`config.mk`:
```
export PLATFORM = asap7
export DESIGN_NAME = alu_exec_pipe_flat
export DESIGN_NICKNAME = d
export VERILOG_FILES = /design/src/rtl/alu_exec_pipe_if.sv /design/src/rtl/alu_exec_pipe.sv /design/src/flat_wrapper.sv
export SDC_FILE = /design/constraint.sdc
export NUM_CORES = 1
export LEC_CHECK = 0
export BUFFER_PORTS_ARGS = -buffer_cell BUFx3_ASAP7_75t_R
export CAP_MARGIN = 20
export CORE_ASPECT_RATIO = 0.8
export CORE_MARGIN = 2
export CORE_UTILIZATION = 45
export CORNER = WC
export CTS_CLUSTER_SIZE = 8
export DETAILED_ROUTE_END_ITERATION = 8
export PLACE_DENSITY = 0.69
export RECOVER_POWER = 50
export SLEW_MARGIN = 20
export SYNTH_ARGS = -nofsm -noshare
export SYNTH_HDL_FRONTEND = slang
export SYNTH_SLANG_ARGS = --single-unit
```
`constraint.sdc`:
```
# times in ps, capacitances in fF
create_clock -name clk -period 1343 [get_ports clk]
set_input_delay 0 -clock clk [delete_from_list [all_inputs] [get_ports clk]]
set_output_delay 0 -clock clk [all_outputs]
set_load 1 [all_outputs]
```
`src/rtl/alu_exec_pipe_if.sv`:
```
// Issue and writeback handshake bundle for the two-stage ALU execution pipe.
// master = issue station plus writeback consumer; slave = the pipe.
interface alu_exec_pipe_if #(
    parameter int INST_ID_BIT    = 8,
    parameter int REG_ID_BIT     = 3,
    parameter int IMM_BIT        = 4,
    parameter int DATA_BIT       = 16,
    parameter int SPEC_LEVEL_BIT = 3
);
    logic                      in_vld;
    logic                      in_rdy;
    logic [INST_ID_BIT-1:0]    in_id;
    logic [REG_ID_BIT-1:0]     in_dst_reg;
    logic [REG_ID_BIT-1:0]     in_src_reg0;
    logic [REG_ID_BIT-1:0]     in_src_reg1;
    logic [IMM_BIT-1:0]        in_imm;
    logic [SPEC_LEVEL_BIT-1:0] in_spec_level;

    logic                      out_vld;
    logic                      out_rdy;
    logic [INST_ID_BIT-1:0]    wb_id;
    logic [REG_ID_BIT-1:0]     wb_dst_reg;
    logic [DATA_BIT-1:0]       wb_data;
    logic [SPEC_LEVEL_BIT-1:0] wb_spec_level;

    modport master (
        output in_vld, in_id, in_dst_reg, in_src_reg0, in_src_reg1, in_imm, in_spec_level,
        input  in_rdy,
        input  out_vld, wb_id, wb_dst_reg, wb_data, wb_spec_level,
        output out_rdy
    );

    modport slave (
        input  in_vld, in_id, in_dst_reg, in_src_reg0, in_src_reg1, in_imm, in_spec_level,
        output in_rdy,
        output out_vld, wb_id, wb_dst_reg, wb_data, wb_spec_level,
        input  out_rdy
    );
endinterface

```
`src/rtl/alu_exec_pipe.sv`:
```
// Two-stage ALU pipe: S1 latches operands, S2 holds rf0 + rf1 + imm; latency 2, full throughput.
// Branch failure squashes entries at or above the failing level; success remaps stored levels.
module alu_exec_pipe #(
    parameter int INST_ID_BIT  = 8,
    parameter int NUM_REG      = 8,
    parameter int IMM_BIT      = 4,
    parameter int DATA_BIT     = 16,
    parameter int SPEC_DEPTH   = 4,
    localparam int REG_ID_BIT     = $clog2(NUM_REG),
    localparam int SPEC_LEVEL_BIT = $clog2(SPEC_DEPTH) + 1
) (
    input  logic                                      clk,
    input  logic                                      rst_n,
    alu_exec_pipe_if.slave                            pipe,
    output logic [REG_ID_BIT-1:0]                     rf_rd_addr0,
    output logic [REG_ID_BIT-1:0]                     rf_rd_addr1,
    input  logic [DATA_BIT-1:0]                       rf_rd_data0,
    input  logic [DATA_BIT-1:0]                       rf_rd_data1,
    output logic [NUM_REG-1:0]                        pending_write,
    output logic                                      empty,
    input  logic                                      br_pred_vld,
    input  logic                                      br_pred_succ,
    input  logic [SPEC_LEVEL_BIT-1:0]                 br_pred_fail_level,
    input  logic [SPEC_LEVEL_BIT*(SPEC_DEPTH+1)-1:0]  br_pred_succ_nxt_levels,
    output logic                                      br_pred_rdy
);
    localparam int SLB = SPEC_LEVEL_BIT;

    logic                   s1_vld, s2_vld;
    logic [INST_ID_BIT-1:0] s1_id, s2_id;
    logic [REG_ID_BIT-1:0]  s1_dst, s2_dst;
    logic [SLB-1:0]         s1_lvl, s2_lvl;
    logic [DATA_BIT-1:0]    s1_d0, s1_d1, s2_data;
    logic [IMM_BIT-1:0]     s1_imm;

    logic br_fail, br_succ, s1_rb, s2_rb, in_drop, s2_adv, accept;
    logic [SLB-1:0] s1_lvl_remap, s2_lvl_remap;

    // Levels outside the table are left untouched.
    function automatic logic [SLB-1:0] remap(input logic [SLB-1:0] lvl,
                                             input logic [SLB*(SPEC_DEPTH+1)-1:0] tbl);
        remap = lvl;
        for (int i = 0; i <= SPEC_DEPTH; i++)
            if (lvl == SLB'(i))
                remap = tbl[i*SLB +: SLB];
    endfunction

    assign br_fail      = br_pred_vld && !br_pred_succ;
    assign br_succ      = br_pred_vld && br_pred_succ;
    assign s1_rb        = s1_vld && br_fail && (s1_lvl >= br_pred_fail_level);
    assign s2_rb        = s2_vld && br_fail && (s2_lvl >= br_pred_fail_level);
    assign in_drop      = br_fail && (pipe.in_spec_level >= br_pred_fail_level);
    assign s1_lvl_remap = remap(s1_lvl, br_pred_succ_nxt_levels);
    assign s2_lvl_remap = remap(s2_lvl, br_pred_succ_nxt_levels);

    assign s2_adv      = !s2_vld || pipe.out_rdy;
    assign pipe.in_rdy = !s1_vld || s2_adv;
    assign accept      = pipe.in_vld && pipe.in_rdy;
    assign br_pred_rdy = 1'b1;

    assign rf_rd_addr0 = pipe.in_src_reg0;
    assign rf_rd_addr1 = pipe.in_src_reg1;

    assign pipe.out_vld       = s2_vld && !s2_rb;
    assign pipe.wb_id         = s2_id;
    assign pipe.wb_dst_reg    = s2_dst;
    assign pipe.wb_data       = s2_data;
    assign pipe.wb_spec_level = br_succ ? s2_lvl_remap : s2_lvl;

    assign empty = !s1_vld && !s2_vld;

    always_comb begin
        pending_write = '0;
        for (int i = 0; i < NUM_REG; i++)
            pending_write[i] = (s1_vld && s1_dst == REG_ID_BIT'(i)) ||
                               (s2_vld && s2_dst == REG_ID_BIT'(i));
    end

    always_ff @(posedge clk or negedge rst_n) begin
        if (!rst_n) begin
            s1_vld <= 1'b0;
            s2_vld <= 1'b0;
        end else begin
            if (pipe.in_rdy)
                s1_vld <= accept && !in_drop;
            else
                s1_vld <= s1_vld && !s1_rb;
            if (s2_adv)
                s2_vld <= s1_vld && !s1_rb;
            else
                s2_vld <= s2_vld && !s2_rb;
        end
    end

    // Payload and levels carry no reset; the valid bits qualify them.
    always_ff @(posedge clk) begin
        if (accept) begin
            s1_id  <= pipe.in_id;
            s1_dst <= pipe.in_dst_reg;
            s1_lvl <= pipe.in_spec_level;
            s1_d0  <= rf_rd_data0;
            s1_d1  <= rf_rd_data1;
            s1_imm <= pipe.in_imm;
        end else if (br_succ) begin
            s1_lvl <= s1_lvl_remap;
        end

        if (s2_adv) begin
            s2_id   <= s1_id;
            s2_dst  <= s1_dst;
            s2_lvl  <= br_succ ? s1_lvl_remap : s1_lvl;
            s2_data <= s1_d0 + s1_d1 + DATA_BIT'(s1_imm);
        end else if (br_succ) begin
            s2_lvl <= s2_lvl_remap;
        end
    end
endmodule
```
`src/flat_wrapper.sv`:
```
// flat-port wrapper written by rule: the top's interface ports become plain ports
module alu_exec_pipe_flat 
#(
    parameter int INST_ID_BIT  = 8,
    parameter int NUM_REG      = 8,
    parameter int IMM_BIT      = 4,
    parameter int DATA_BIT     = 16,
    parameter int SPEC_DEPTH   = 4,
    localparam int REG_ID_BIT     = $clog2(NUM_REG),
    localparam int SPEC_LEVEL_BIT = $clog2(SPEC_DEPTH) + 1
)
  (clk, rst_n, rf_rd_addr0, rf_rd_addr1, rf_rd_data0, rf_rd_data1, pending_write, empty, br_pred_vld, br_pred_succ, br_pred_fail_level, br_pred_succ_nxt_levels, br_pred_rdy, pipe_in_vld, pipe_in_id, pipe_in_dst_reg, pipe_in_src_reg0, pipe_in_src_reg1, pipe_in_imm, pipe_in_spec_level, pipe_in_rdy, pipe_out_vld, pipe_wb_id, pipe_wb_dst_reg, pipe_wb_data, pipe_wb_spec_level, pipe_out_rdy);
  alu_exec_pipe_if #(.INST_ID_BIT(INST_ID_BIT), .IMM_BIT(IMM_BIT), .DATA_BIT(DATA_BIT)) pipe_i ();
  input  logic clk;
  input  logic rst_n;
  output logic [REG_ID_BIT-1:0] rf_rd_addr0;
  output logic [REG_ID_BIT-1:0] rf_rd_addr1;
  input  logic [DATA_BIT-1:0] rf_rd_data0;
  input  logic [DATA_BIT-1:0] rf_rd_data1;
  output logic [NUM_REG-1:0] pending_write;
  output logic empty;
  input  logic br_pred_vld;
  input  logic br_pred_succ;
  input  logic [SPEC_LEVEL_BIT-1:0] br_pred_fail_level;
  input  logic [SPEC_LEVEL_BIT*(SPEC_DEPTH+1)-1:0] br_pred_succ_nxt_levels;
  output logic br_pred_rdy;
  input wire logic [$bits(pipe_i.in_vld)-1:0] pipe_in_vld;
  input wire logic [$bits(pipe_i.in_id)-1:0] pipe_in_id;
  input wire logic [$bits(pipe_i.in_dst_reg)-1:0] pipe_in_dst_reg;
  input wire logic [$bits(pipe_i.in_src_reg0)-1:0] pipe_in_src_reg0;
  input wire logic [$bits(pipe_i.in_src_reg1)-1:0] pipe_in_src_reg1;
  input wire logic [$bits(pipe_i.in_imm)-1:0] pipe_in_imm;
  input wire logic [$bits(pipe_i.in_spec_level)-1:0] pipe_in_spec_level;
  output wire logic [$bits(pipe_i.in_rdy)-1:0] pipe_in_rdy;
  output wire logic [$bits(pipe_i.out_vld)-1:0] pipe_out_vld;
  output wire logic [$bits(pipe_i.wb_id)-1:0] pipe_wb_id;
  output wire logic [$bits(pipe_i.wb_dst_reg)-1:0] pipe_wb_dst_reg;
  output wire logic [$bits(pipe_i.wb_data)-1:0] pipe_wb_data;
  output wire logic [$bits(pipe_i.wb_spec_level)-1:0] pipe_wb_spec_level;
  input wire logic [$bits(pipe_i.out_rdy)-1:0] pipe_out_rdy;
  assign pipe_i.in_vld = pipe_in_vld;
  assign pipe_i.in_id = pipe_in_id;
  assign pipe_i.in_dst_reg = pipe_in_dst_reg;
  assign pipe_i.in_src_reg0 = pipe_in_src_reg0;
  assign pipe_i.in_src_reg1 = pipe_in_src_reg1;
  assign pipe_i.in_imm = pipe_in_imm;
  assign pipe_i.in_spec_level = pipe_in_spec_level;
  assign pipe_in_rdy = pipe_i.in_rdy;
  assign pipe_out_vld = pipe_i.out_vld;
  assign pipe_wb_id = pipe_i.wb_id;
  assign pipe_wb_dst_reg = pipe_i.wb_dst_reg;
  assign pipe_wb_data = pipe_i.wb_data;
  assign pipe_wb_spec_level = pipe_i.wb_spec_level;
  assign pipe_i.out_rdy = pipe_out_rdy;
  alu_exec_pipe #(.INST_ID_BIT(INST_ID_BIT), .NUM_REG(NUM_REG), .IMM_BIT(IMM_BIT), .DATA_BIT(DATA_BIT), .SPEC_DEPTH(SPEC_DEPTH)) u_core (.clk(clk), .rst_n(rst_n), .pipe(pipe_i), .rf_rd_addr0(rf_rd_addr0), .rf_rd_addr1(rf_rd_addr1), .rf_rd_data0(rf_rd_data0), .rf_rd_data1(rf_rd_data1), .pending_write(pending_write), .empty(empty), .br_pred_vld(br_pred_vld), .br_pred_succ(br_pred_succ), .br_pred_fail_level(br_pred_fail_level), .br_pred_succ_nxt_levels(br_pred_succ_nxt_levels), .br_pred_rdy(br_pred_rdy));
endmodule
```
==> impl_metrics.env, run 1 <==
export IMPL_cts_root_buf="BUFx4"
export IMPL_cts_buffer_depth=2
export IMPL_synthSimpleGateAreaFrac_pct=24.0
export IMPL_setup_viol=0
export IMPL_setup_slack_ps=714
export IMPL_nNetsFinal=935
export IMPL_cts_resized=0
export IMPL_ctsHtreeMaxLevel=3
export IMPL_dpl_cell_area_um2=82.1
export IMPL_synthFlopType="DFFHQNx1"
export IMPL_avgRoutedWirePerCell_um=1.77
export IMPL_max_cap_violations=0
export IMPL_drive_gt1_share_pct=51.5
export IMPL_worstSetupPathType="register to register"
export IMPL_synth_top_area_share_pct=32.0
export IMPL_yosys_area_share_adder_pct=3.20
export IMPL_drt_initial_drc_count=91
export IMPL_routed_via_density=6.41
export IMPL_synth_xor_xnor_area_share_pct=8.98
export IMPL_ys_types=43
export IMPL_die_w_um=18.2
export IMPL_num_io_pins=128
export IMPL_synth_compound_area_share_pct=22.6
export IMPL_cp_end_kind="register"
export IMPL_fillers=840
export IMPL_yosysSeqAreaShare_pct=33.0
export IMPL_critPathMaxFanout=44
export IMPL_synth_area_um2=72.9
export IMPL_vdd_drop_max_uv=1170
export IMPL_grt_pass1_vias=5520
export IMPL_worstPathArrival_ps=724
export IMPL_grt_ovfl_total=0
export IMPL_place_ws_ps=723
export IMPL_drt_drc_violations_left=0
export IMPL_routed_wl_um=1660
export IMPL_first_pass_iters=2
export IMPL_worst_ep_required_time_ps=1439
export IMPL_period_share_pct=46.8
export IMPL_ys_top_cells_by_area="DFFHQNx1, AO21x1, NOR2x1"
export IMPL_grt_pass1_wl_um=2630
export IMPL_start_util_pct=46.6
export IMPL_start_kind="register"
export IMPL_vias=6004
export IMPL_total_leakage_power_uw=1.11
export IMPL_hold_viol=0
export IMPL_final_min_clock_period_ps=629
export IMPL_routabilityCongestion=0.571
export IMPL_final_core_util_pct=62.0
export IMPL_portBuffers=114
export IMPL_ctsHoldBuffers=154
export IMPL_final_max_slew_viol_count=0
export IMPL_yosys_warnings=1
export IMPL_seqCellArea_um2=24.1
export IMPL_grt_max_degree=45
export IMPL_cellPowerDensity_mw_per_mm2=2720
export IMPL_dp_hpwl_um=1220
export IMPL_clk_latency_ps=98
export IMPL_grt_usage_pct=7.17
export IMPL_area_growth_pct=33.2
export IMPL_synth_seq_cells=82
export IMPL_clkTransAtPathRegs_ps=41
export IMPL_cts_tree="done"
export IMPL_status="finished, final reports clean"
export IMPL_hold_class="input pin to output pin"
export IMPL_coreArea_um2=157
export IMPL_synthCells=587
export IMPL_yosys_area_top_type="DFFHQNx1"
export IMPL_clock_sinks=82
export IMPL_die_h_um=15.4
export IMPL_tns_ps=0
export IMPL_postRouteAntennaNets=0
export IMPL_fin_skew_ps=7.44
export IMPL_final_area_um2=97.1
export IMPL_syn_avg_cell_area_um2=0.124
export IMPL_slew_headroom_pct=27.0
export IMPL_synthArstFlopShare_pct=2.44
export IMPL_cts_inserted_buffers=9
export IMPL_cts_setup_buffers=0
export IMPL_worstMarginPinSlew_ps=234
export IMPL_die_area_um2=280
export IMPL_rsz0062_at_grt="no"
export IMPL_timing_fmax_ghz=1.59
export IMPL_reg2reg_slack_ps=714
export IMPL_rows=41
export IMPL_diodes=0
export IMPL_multi_input_area_um2=42.9
export IMPL_synth_comb_area_leader="simple AND/OR/NAND/NOR gates"
## report_power, final
part           leakage, µW  internal [µW]  total [µW]  switching [µW]
Sequential           0.252           79.5        92.6            12.8
Combinational        0.813           70.2         123            51.9
Clock               0.0493           27.3        49.1            21.8
## cell families (layout without fill, tap and decap cells)
| family | count (synthesis) | after routing |
|---|---|---|
| and+or+nand+nor | 192 | 192 |
| buffers and inverters | 100 | 366 |
| other | 1 | 3 |
| xor gates and xnor gates | 40 | 40 |
| DFF | 82 | 82 |
| AOI/OAI and AO/OA | 157 | 157 |
| adders and majority gates | 15 | 15 |
## synthesized netlist by cell type (2+ instances only)
cell	n
AO21x2	2
XOR2x2	9
BUFx6f	4
FAx1	5
OR5x1	3
AO32x1	5
OR2x2	9
OA211x2	5
AO211x2	2
OR4x1	7
XOR2x1	2
NAND2x1	34
AOI21x1	6
BUFx3	3
AOI22x1	2
XNOR2x1	7
XNOR2x2	22
OR3x1	17
NAND3x1	6
OA221x2	2
AND3x1	27
DFFHQNx1	80
NOR2x1	57
AO21x1	81
OAI21x1	6
DFFASRHQNx1	2
OAI22x1	2
AND2x2	29
BUFx2	35
AO33x2	4
AO221x1	2
MAJx2	10
INVx1	58
OA21x2	33
## placed cells by master, fill, tap and decap left out, types with 9 or more instances in the layout
| cell | synthesis | layout |
|---|---|---|
| MAJx2 | 10 | 10 |
| XOR2x2 | 9 | 9 |
| AO21x1 | 81 | 81 |
| BUFx3 | 3 | 76 |
| NOR2x1 | 57 | 57 |
| BUFx4 | 0 | 9 |
| BUFx2 | 35 | 216 |
| AND3x1 | 27 | 27 |
| INVx1 | 58 | 58 |
| OA21x2 | 33 | 33 |
| NAND2x1 | 34 | 34 |
| OR3x1 | 17 | 17 |
| DFFHQNx1 | 80 | 80 |
| AND2x2 | 29 | 29 |
| XNOR2x2 | 22 | 22 |
| OR2x2 | 9 | 9 |
## metal layers
| layer | track usage (%) | part of all wire (%) | vias up | wire length [µm] |
|---|---|---|---|---|
| M1 | - | - | 2460 | - |
| M2 | 16.4 | 40 | 3126 | 672 |
| M3 | 13.5 | 46 | 322 | 759 |
| M4 | 2.50 | 8.5 | 96 | 141 |
| M5 | 2.67 | 5.3 | 0 | 88 |
| M6 | 0 | 0 | 0 | 0 |
| M7 | 0 | 0 | - | 0 |
## path summary, 6_finish.rpt
kind,startpoint,end,cells after the start
max,u_core.s2_vld,u_core.s1_d1[10],6
min,pipe_in_src_reg1[0],rf_rd_addr1[0],0
max reg2reg,u_core.s2_vld,u_core.s1_d1[10],6
min reg2reg,u_core.s1_id[7],u_core.pipe.wb_id[7],2
max in group asynchronous,rst_n,u_core.s1_vld,7
min in group asynchronous,rst_n,u_core.s2_vld,7
## worst max-delay path, stage by stage, from the launching register on
cell and delay [ps]:
DFFASRHQNx1 121, OR3x1 91, AND2x2 141, BUFx3 138
NOR2x1 44, AO21x1 40, BUFx2 30
## cell type report
cell class	count	area share, %
clock inverters	3	0.570
tie cells	3	0.135
multi-input cells	404	44.1
repair buffers	292	23.1
inverters	58	2.61
clock buffers	13	2.27
flip-flops and latches	82	24.8
well taps	82	2.46
## through the flow
stage          instances  total power [µW]  hold WS [ps]
2_1_floorplan        589               186         -28.2
3_3_place_gp         745               210         -9.45
3_5_place_dp         745               211         -9.23
4_1_cts              915               268         -55.3
5_1_grt              937               275        0.0242
6_report             937               265        0.0207
No activity file was read; power rests on OpenSTA's default activity.
==> inputs of run 2 (changes only) <==
Settings changed: PLACE_DENSITY 0.69 to 0.72.
Clock period 1343 ps to 510 ps, I/O delays scaled along.
==> impl_metrics.env, run 2 (same netlist as run 1, synthesis figures left out) <==
export IMPL_status="finished with violations"
export IMPL_failed_checks="negative setup slack"
export IMPL_setup_slack_ps=-37.7
export IMPL_final_cell_mix="BUFx2, BUFx3, AO21x1"
export IMPL_diodes=0
export IMPL_avgRoutedWirePerCell_um=1.72
export IMPL_postRouteAntennaNets=0
export IMPL_drive_gt1_share_pct=54.0
export IMPL_routed_via_density=6.28
export IMPL_die_w_um=18.2
export IMPL_ctsHtreeMaxLevel=3
export IMPL_placed_cells=780
export IMPL_hold_viol=0
export IMPL_area_growth_pct=36.9
export IMPL_drt_initial_drc_count=141
export IMPL_timing_fmax_ghz=1.83
export IMPL_fin_cells=979
export IMPL_cpPeakStageDelay_ps=99
export IMPL_routabilityCongestion=0.547
export IMPL_grt_pass1_vias=5859
export IMPL_final_max_slew_viol_count=0
export IMPL_worst_ep_required_time_ps=587
export IMPL_clk_latency_ps=97
export IMPL_crit_chain="FAx1 > BUFx3 > BUFx3 > AO222x2 > AND5x2 > OA211x2 > AO21x1 > XOR2x2 > AO21x1"
export IMPL_final_min_clock_period_ps=548
export IMPL_vias=6147
export IMPL_final_area_um2=99.8
export IMPL_worstSetupPathType="register to register"
export IMPL_vdd_drop_max_uv=2930
export IMPL_fillers=889
export IMPL_hold_class="input pin to output pin"
export IMPL_slowest_stage="DFFHQNx1"
export IMPL_nNetsFinal=977
export IMPL_die_area_um2=280
export IMPL_coreArea_um2=157
export IMPL_grt_max_degree=43
export IMPL_routed_wl_um=1680
export IMPL_slew_headroom_pct=36.5
export IMPL_dp_hpwl_um=1270
export IMPL_grt_usage_pct=7.36
export IMPL_rsz0062_at_grt="yes"
export IMPL_fin_skew_ps=7.99
export IMPL_cp_end_kind="register"
export IMPL_first_pass_iters=3
export IMPL_clkTransAtPathRegs_ps=42
export IMPL_start_kind="register"
export IMPL_cts_tree="done"
export IMPL_cts_inserted_buffers=9
export IMPL_clock_sinks=82
export IMPL_cts_buffer_depth=2
export IMPL_grt_pass1_wl_um=2720
export IMPL_num_io_pins=128
export IMPL_worstMarginPinSlew_ps=203
export IMPL_dpl_cell_area_um2=84.8
export IMPL_setup_viol=10
export IMPL_rows=41
export IMPL_max_cap_violations=0
export IMPL_start_util_pct=46.6
export IMPL_period_share_pct=107
export IMPL_drt_drc_violations_left=0
export IMPL_layout_commonest_cell="BUFx2"
export IMPL_die_h_um=15.4
export IMPL_cts_root_buf="BUFx4"
export IMPL_grt_ovfl_total=0
export IMPL_cellPowerDensity_mw_per_mm2=6890
export IMPL_critPathMaxFanout=3
export IMPL_total_leakage_power_uw=1.15
export IMPL_portBuffers=114
export IMPL_worstPathArrival_ps=625
-- run 2: layout make-up --
| class | count | area [µm²] | area share, % |
|---|---|---|---|
| sequential | 82 | 24.1 | 24.1 |
| clock inverter | 4 | 0.379 | 0.380 |
| clock buffer | 12 | 1.55 | 1.55 |
| tie | 3 | 0.131 | 0.131 |
| timing repair buffer | 334 | 25.7 | 25.7 |
| multi-input combinational | 404 | 43.1 | 43.2 |
| tap | 82 | 2.39 | 2.40 |
| inverter | 58 | 2.54 | 2.54 |
-- run 2: worst paths after layout --
kind	start	end	slack [ps]	depth (start not counted)
setup / recovery	u_core.s1_d0[1]	u_core.pipe.wb_data[12]	-38	9
setup reg to reg	u_core.s1_d0[1]	u_core.pipe.wb_data[12]	-38	9
min in group asynchronous	rst_n	u_core.s2_vld	24	7
max in group asynchronous	rst_n	u_core.s1_vld	464	7
hold reg to reg	u_core.pipe.wb_data[1]	u_core.pipe.wb_data[1]	97	2
hold / removal	pipe_in_src_reg1[0]	rf_rd_addr1[0]	0.02	0
-- run 2: stage by stage --
stage	power [µW]	utilization, %	worst slack [ps]	hold slack, ps	setup TNS [ps]
2_1_floorplan	487	-	-58.5	-28.2	-345
3_5_place_dp	566	54.2	-82.0	-9.09	-550
5_1_grt	715	63.7	-57.5	0.0244	-484
6_report	688	63.7	-37.7	0.0207	-273
3_3_place_gp	563	54.2	-68.2	-9.72	-426
4_1_cts	697	63.4	-42.6	-47.4	-234
-- run 2: power by group --
group          internal [µW]  switching (µW)
Combinational            200             145
Sequential               210            30.0
Clock                   48.2            54.5
-- run 2: metal layers --
layer	up-vias	GRT usage, %	share of wire (%)	wire (µm)
M7	-	0	0	0
M6	0	0	0	0
M5	0	2.49	4.7	79
M4	78	3.14	9.5	159
M3	320	14.0	46	771
M2	3206	16.4	40	671
M1	2543	-	-	-
-- run 2: timing repair --
item / CTS / global route
endpoints found under the hold margin: 57 / 8
pin swaps: 11 / 12
endpoints found under the setup margin: 10 / 11
hold buffers: 162 / 13
gates resized for setup: 4 / 1
setup buffers: 7 / 1
-- run 2: critical path, delay by kind of cell (launching register included) --
kind	cells	cell delay, ps
AO/OA/AOI/OAI	4	187
XOR/XNOR	1	48
adder cells (fa/ha/maj)	1	82
buffers and inverters	2	69
flip-flops	1	99
AND/OR/NAND/NOR	1	40
==> inputs of run 3 (changes only) <==
Settings changed: PLACE_DENSITY 0.72 to 0.69.
Clock period 510 ps to 680 ps, I/O delays scaled along.
==> impl_metrics.env, run 3 (same netlist as run 1, synthesis figures left out) <==
export IMPL_status="finished, final reports clean"
export IMPL_hold_viol=0
export IMPL_clk_latency_ps=96
export IMPL_grt_ovfl_total=0
export IMPL_dp_hpwl_um=1250
export IMPL_cts_buffer_depth=2
export IMPL_postRouteAntennaNets=0
export IMPL_cts_root_buf="BUFx4"
export IMPL_routed_wl_um=1670
export IMPL_first_pass_iters=3
export IMPL_fillers=859
export IMPL_crit_chain="FAx1 > NAND2x1 > FAx1 > MAJx2 > MAJx2 > AOI22x1 > OA211x2 > XNOR2x1 > AO21x1"
export IMPL_grt_pass1_wl_um=2650
export IMPL_ctsHoldBuffers=154
export IMPL_cts_setup_buffers=0
export IMPL_grt_max_degree=37
export IMPL_vdd_drop_max_uv=2120
export IMPL_tns_ps=0
export IMPL_slew_headroom_pct=28.2
export IMPL_critPathMaxFanout=5
export IMPL_final_cell_mix="BUFx2, AO21x1, DFFHQNx1"
export IMPL_timing_hold_ws_ps=0.0207
export IMPL_diodes=0
export IMPL_cp_end_kind="register"
export IMPL_routed_via_density=6.47
export IMPL_worstPathArrival_ps=691
export IMPL_routabilityCongestion=0.557
export IMPL_placed_cells=748
export IMPL_max_cap_violations=0
export IMPL_cts_inserted_buffers=9
export IMPL_worstSetupPathType="register to register"
export IMPL_rows=41
export IMPL_worstMarginPinSlew_ps=230
export IMPL_cts_tree="done"
export IMPL_avgRoutedWirePerCell_um=1.78
export IMPL_clock_sinks=82
export IMPL_drt_initial_drc_count=112
export IMPL_path_buf_inv=0
export IMPL_path_delay_family="adder cells"
export IMPL_period_share_pct=90.6
export IMPL_layout_commonest_cell="BUFx2"
export IMPL_drive_gt1_share_pct=51.5
export IMPL_setup_viol=0
export IMPL_worst_ep_required_time_ps=755
export IMPL_grt_pass1_vias=5484
export IMPL_area_growth_pct=33.0
export IMPL_ctsHtreeMaxLevel=3
export IMPL_start_util_pct=46.6
export IMPL_timing_fmax_ghz=1.62
export IMPL_total_leakage_power_uw=1.12
export IMPL_die_w_um=18.2
export IMPL_final_core_util_pct=61.9
export IMPL_hold_class="input pin to output pin"
export IMPL_portBuffers=114
export IMPL_nNetsFinal=937
export IMPL_num_io_pins=128
export IMPL_vias=6063
export IMPL_grt_usage_pct=7.25
export IMPL_slowest_stage="FAx1"
export IMPL_final_min_clock_period_ps=616
export IMPL_fin_cells=937
export IMPL_start_kind="register"
export IMPL_fin_skew_ps=6.63
export IMPL_drt_drc_violations_left=0
export IMPL_cpPeakStageDelay_ps=114
export IMPL_clkTransAtPathRegs_ps=38
export IMPL_cts_resized=0
export IMPL_rsz0062_at_grt="no"
export IMPL_die_area_um2=280
export IMPL_final_max_slew_viol_count=0
export IMPL_die_h_um=15.4
export IMPL_cellPowerDensity_mw_per_mm2=5320
export IMPL_coreArea_um2=157
==> run 3: cell count changes in the layout (fill, tap and decap cells not counted) <==
| cell | delta |
|---|---|
| INVx5 | -2 |
| BUFx24 | +1 |
| BUFx6f | -1 |
| INVx3 | -1 |
| AND5x2 | -1 |
| BUFx10 | +2 |
| BUFx3 | -5 |
| NAND2x2 | -1 |
| NAND2x1 | +1 |
| BUFx2 | -36 |
| AND5x1 | +1 |
==> run 3: routing by layer <==
metal	wire length [µm]	share of wire (%)	GRT usage, %	vias up
M7	0	0	0	-
M2	676	40	16.6	3165
M5	78	4.7	2.13	0
M6	0	0	0	0
M3	754	45	13.8	346
M4	163	9.7	2.95	89
M1	-	-	-	2463
==> run 3: through the flow <==
stage	power (µW)	instance area (µm²)	setup WS, ps
final	516	97.0	63.6
after global routing	537	97.0	39.0
after CTS	523	95.9	59.5
after detailed placement	417	82.4	62.6
after global placement	415	82.4	77.7
after floorplan	366	73.0	106
==> run 3: power by group <==
| part | switching, µW | internal [µW] |
|---|---|---|
| logic | 103 | 139 |
| clock network | 38.0 | 52.0 |
| registers | 25.3 | 157 |
| total | 166 | 349 |
==> run 3: area by class of cell <==
cell class,count,area (µm²),share of cell area (%)
inverter,58,2.54,2.62
clock buffer,13,2.20,2.27
clock inverter,1,0.102,0.105
sequential,82,24.1,24.8
multi-input combinational,404,42.9,44.2
tap,82,2.39,2.47
tie,3,0.131,0.135
timing repair buffer,294,22.7,23.4
==> run 3: path summary, 6_finish.rpt <==
check | cells after the start | endpoint | slack (ps) | startpoint
max in group asynchronous | 7 | u_core.s1_vld | 634 | rst_n
hold reg to reg | 2 | u_core.pipe.wb_id[2] | 95 | u_core.s1_id[2]
min in group asynchronous | 7 | u_core.s2_vld | 24 | rst_n
hold / removal | 0 | rf_rd_addr1[0] | 0.02 | pipe_in_src_reg1[0]
setup / recovery | 9 | u_core.pipe.wb_data[13] | 64 | u_core.s1_imm[1]
setup reg to reg | 9 | u_core.pipe.wb_data[13] | 64 | u_core.s1_imm[1]
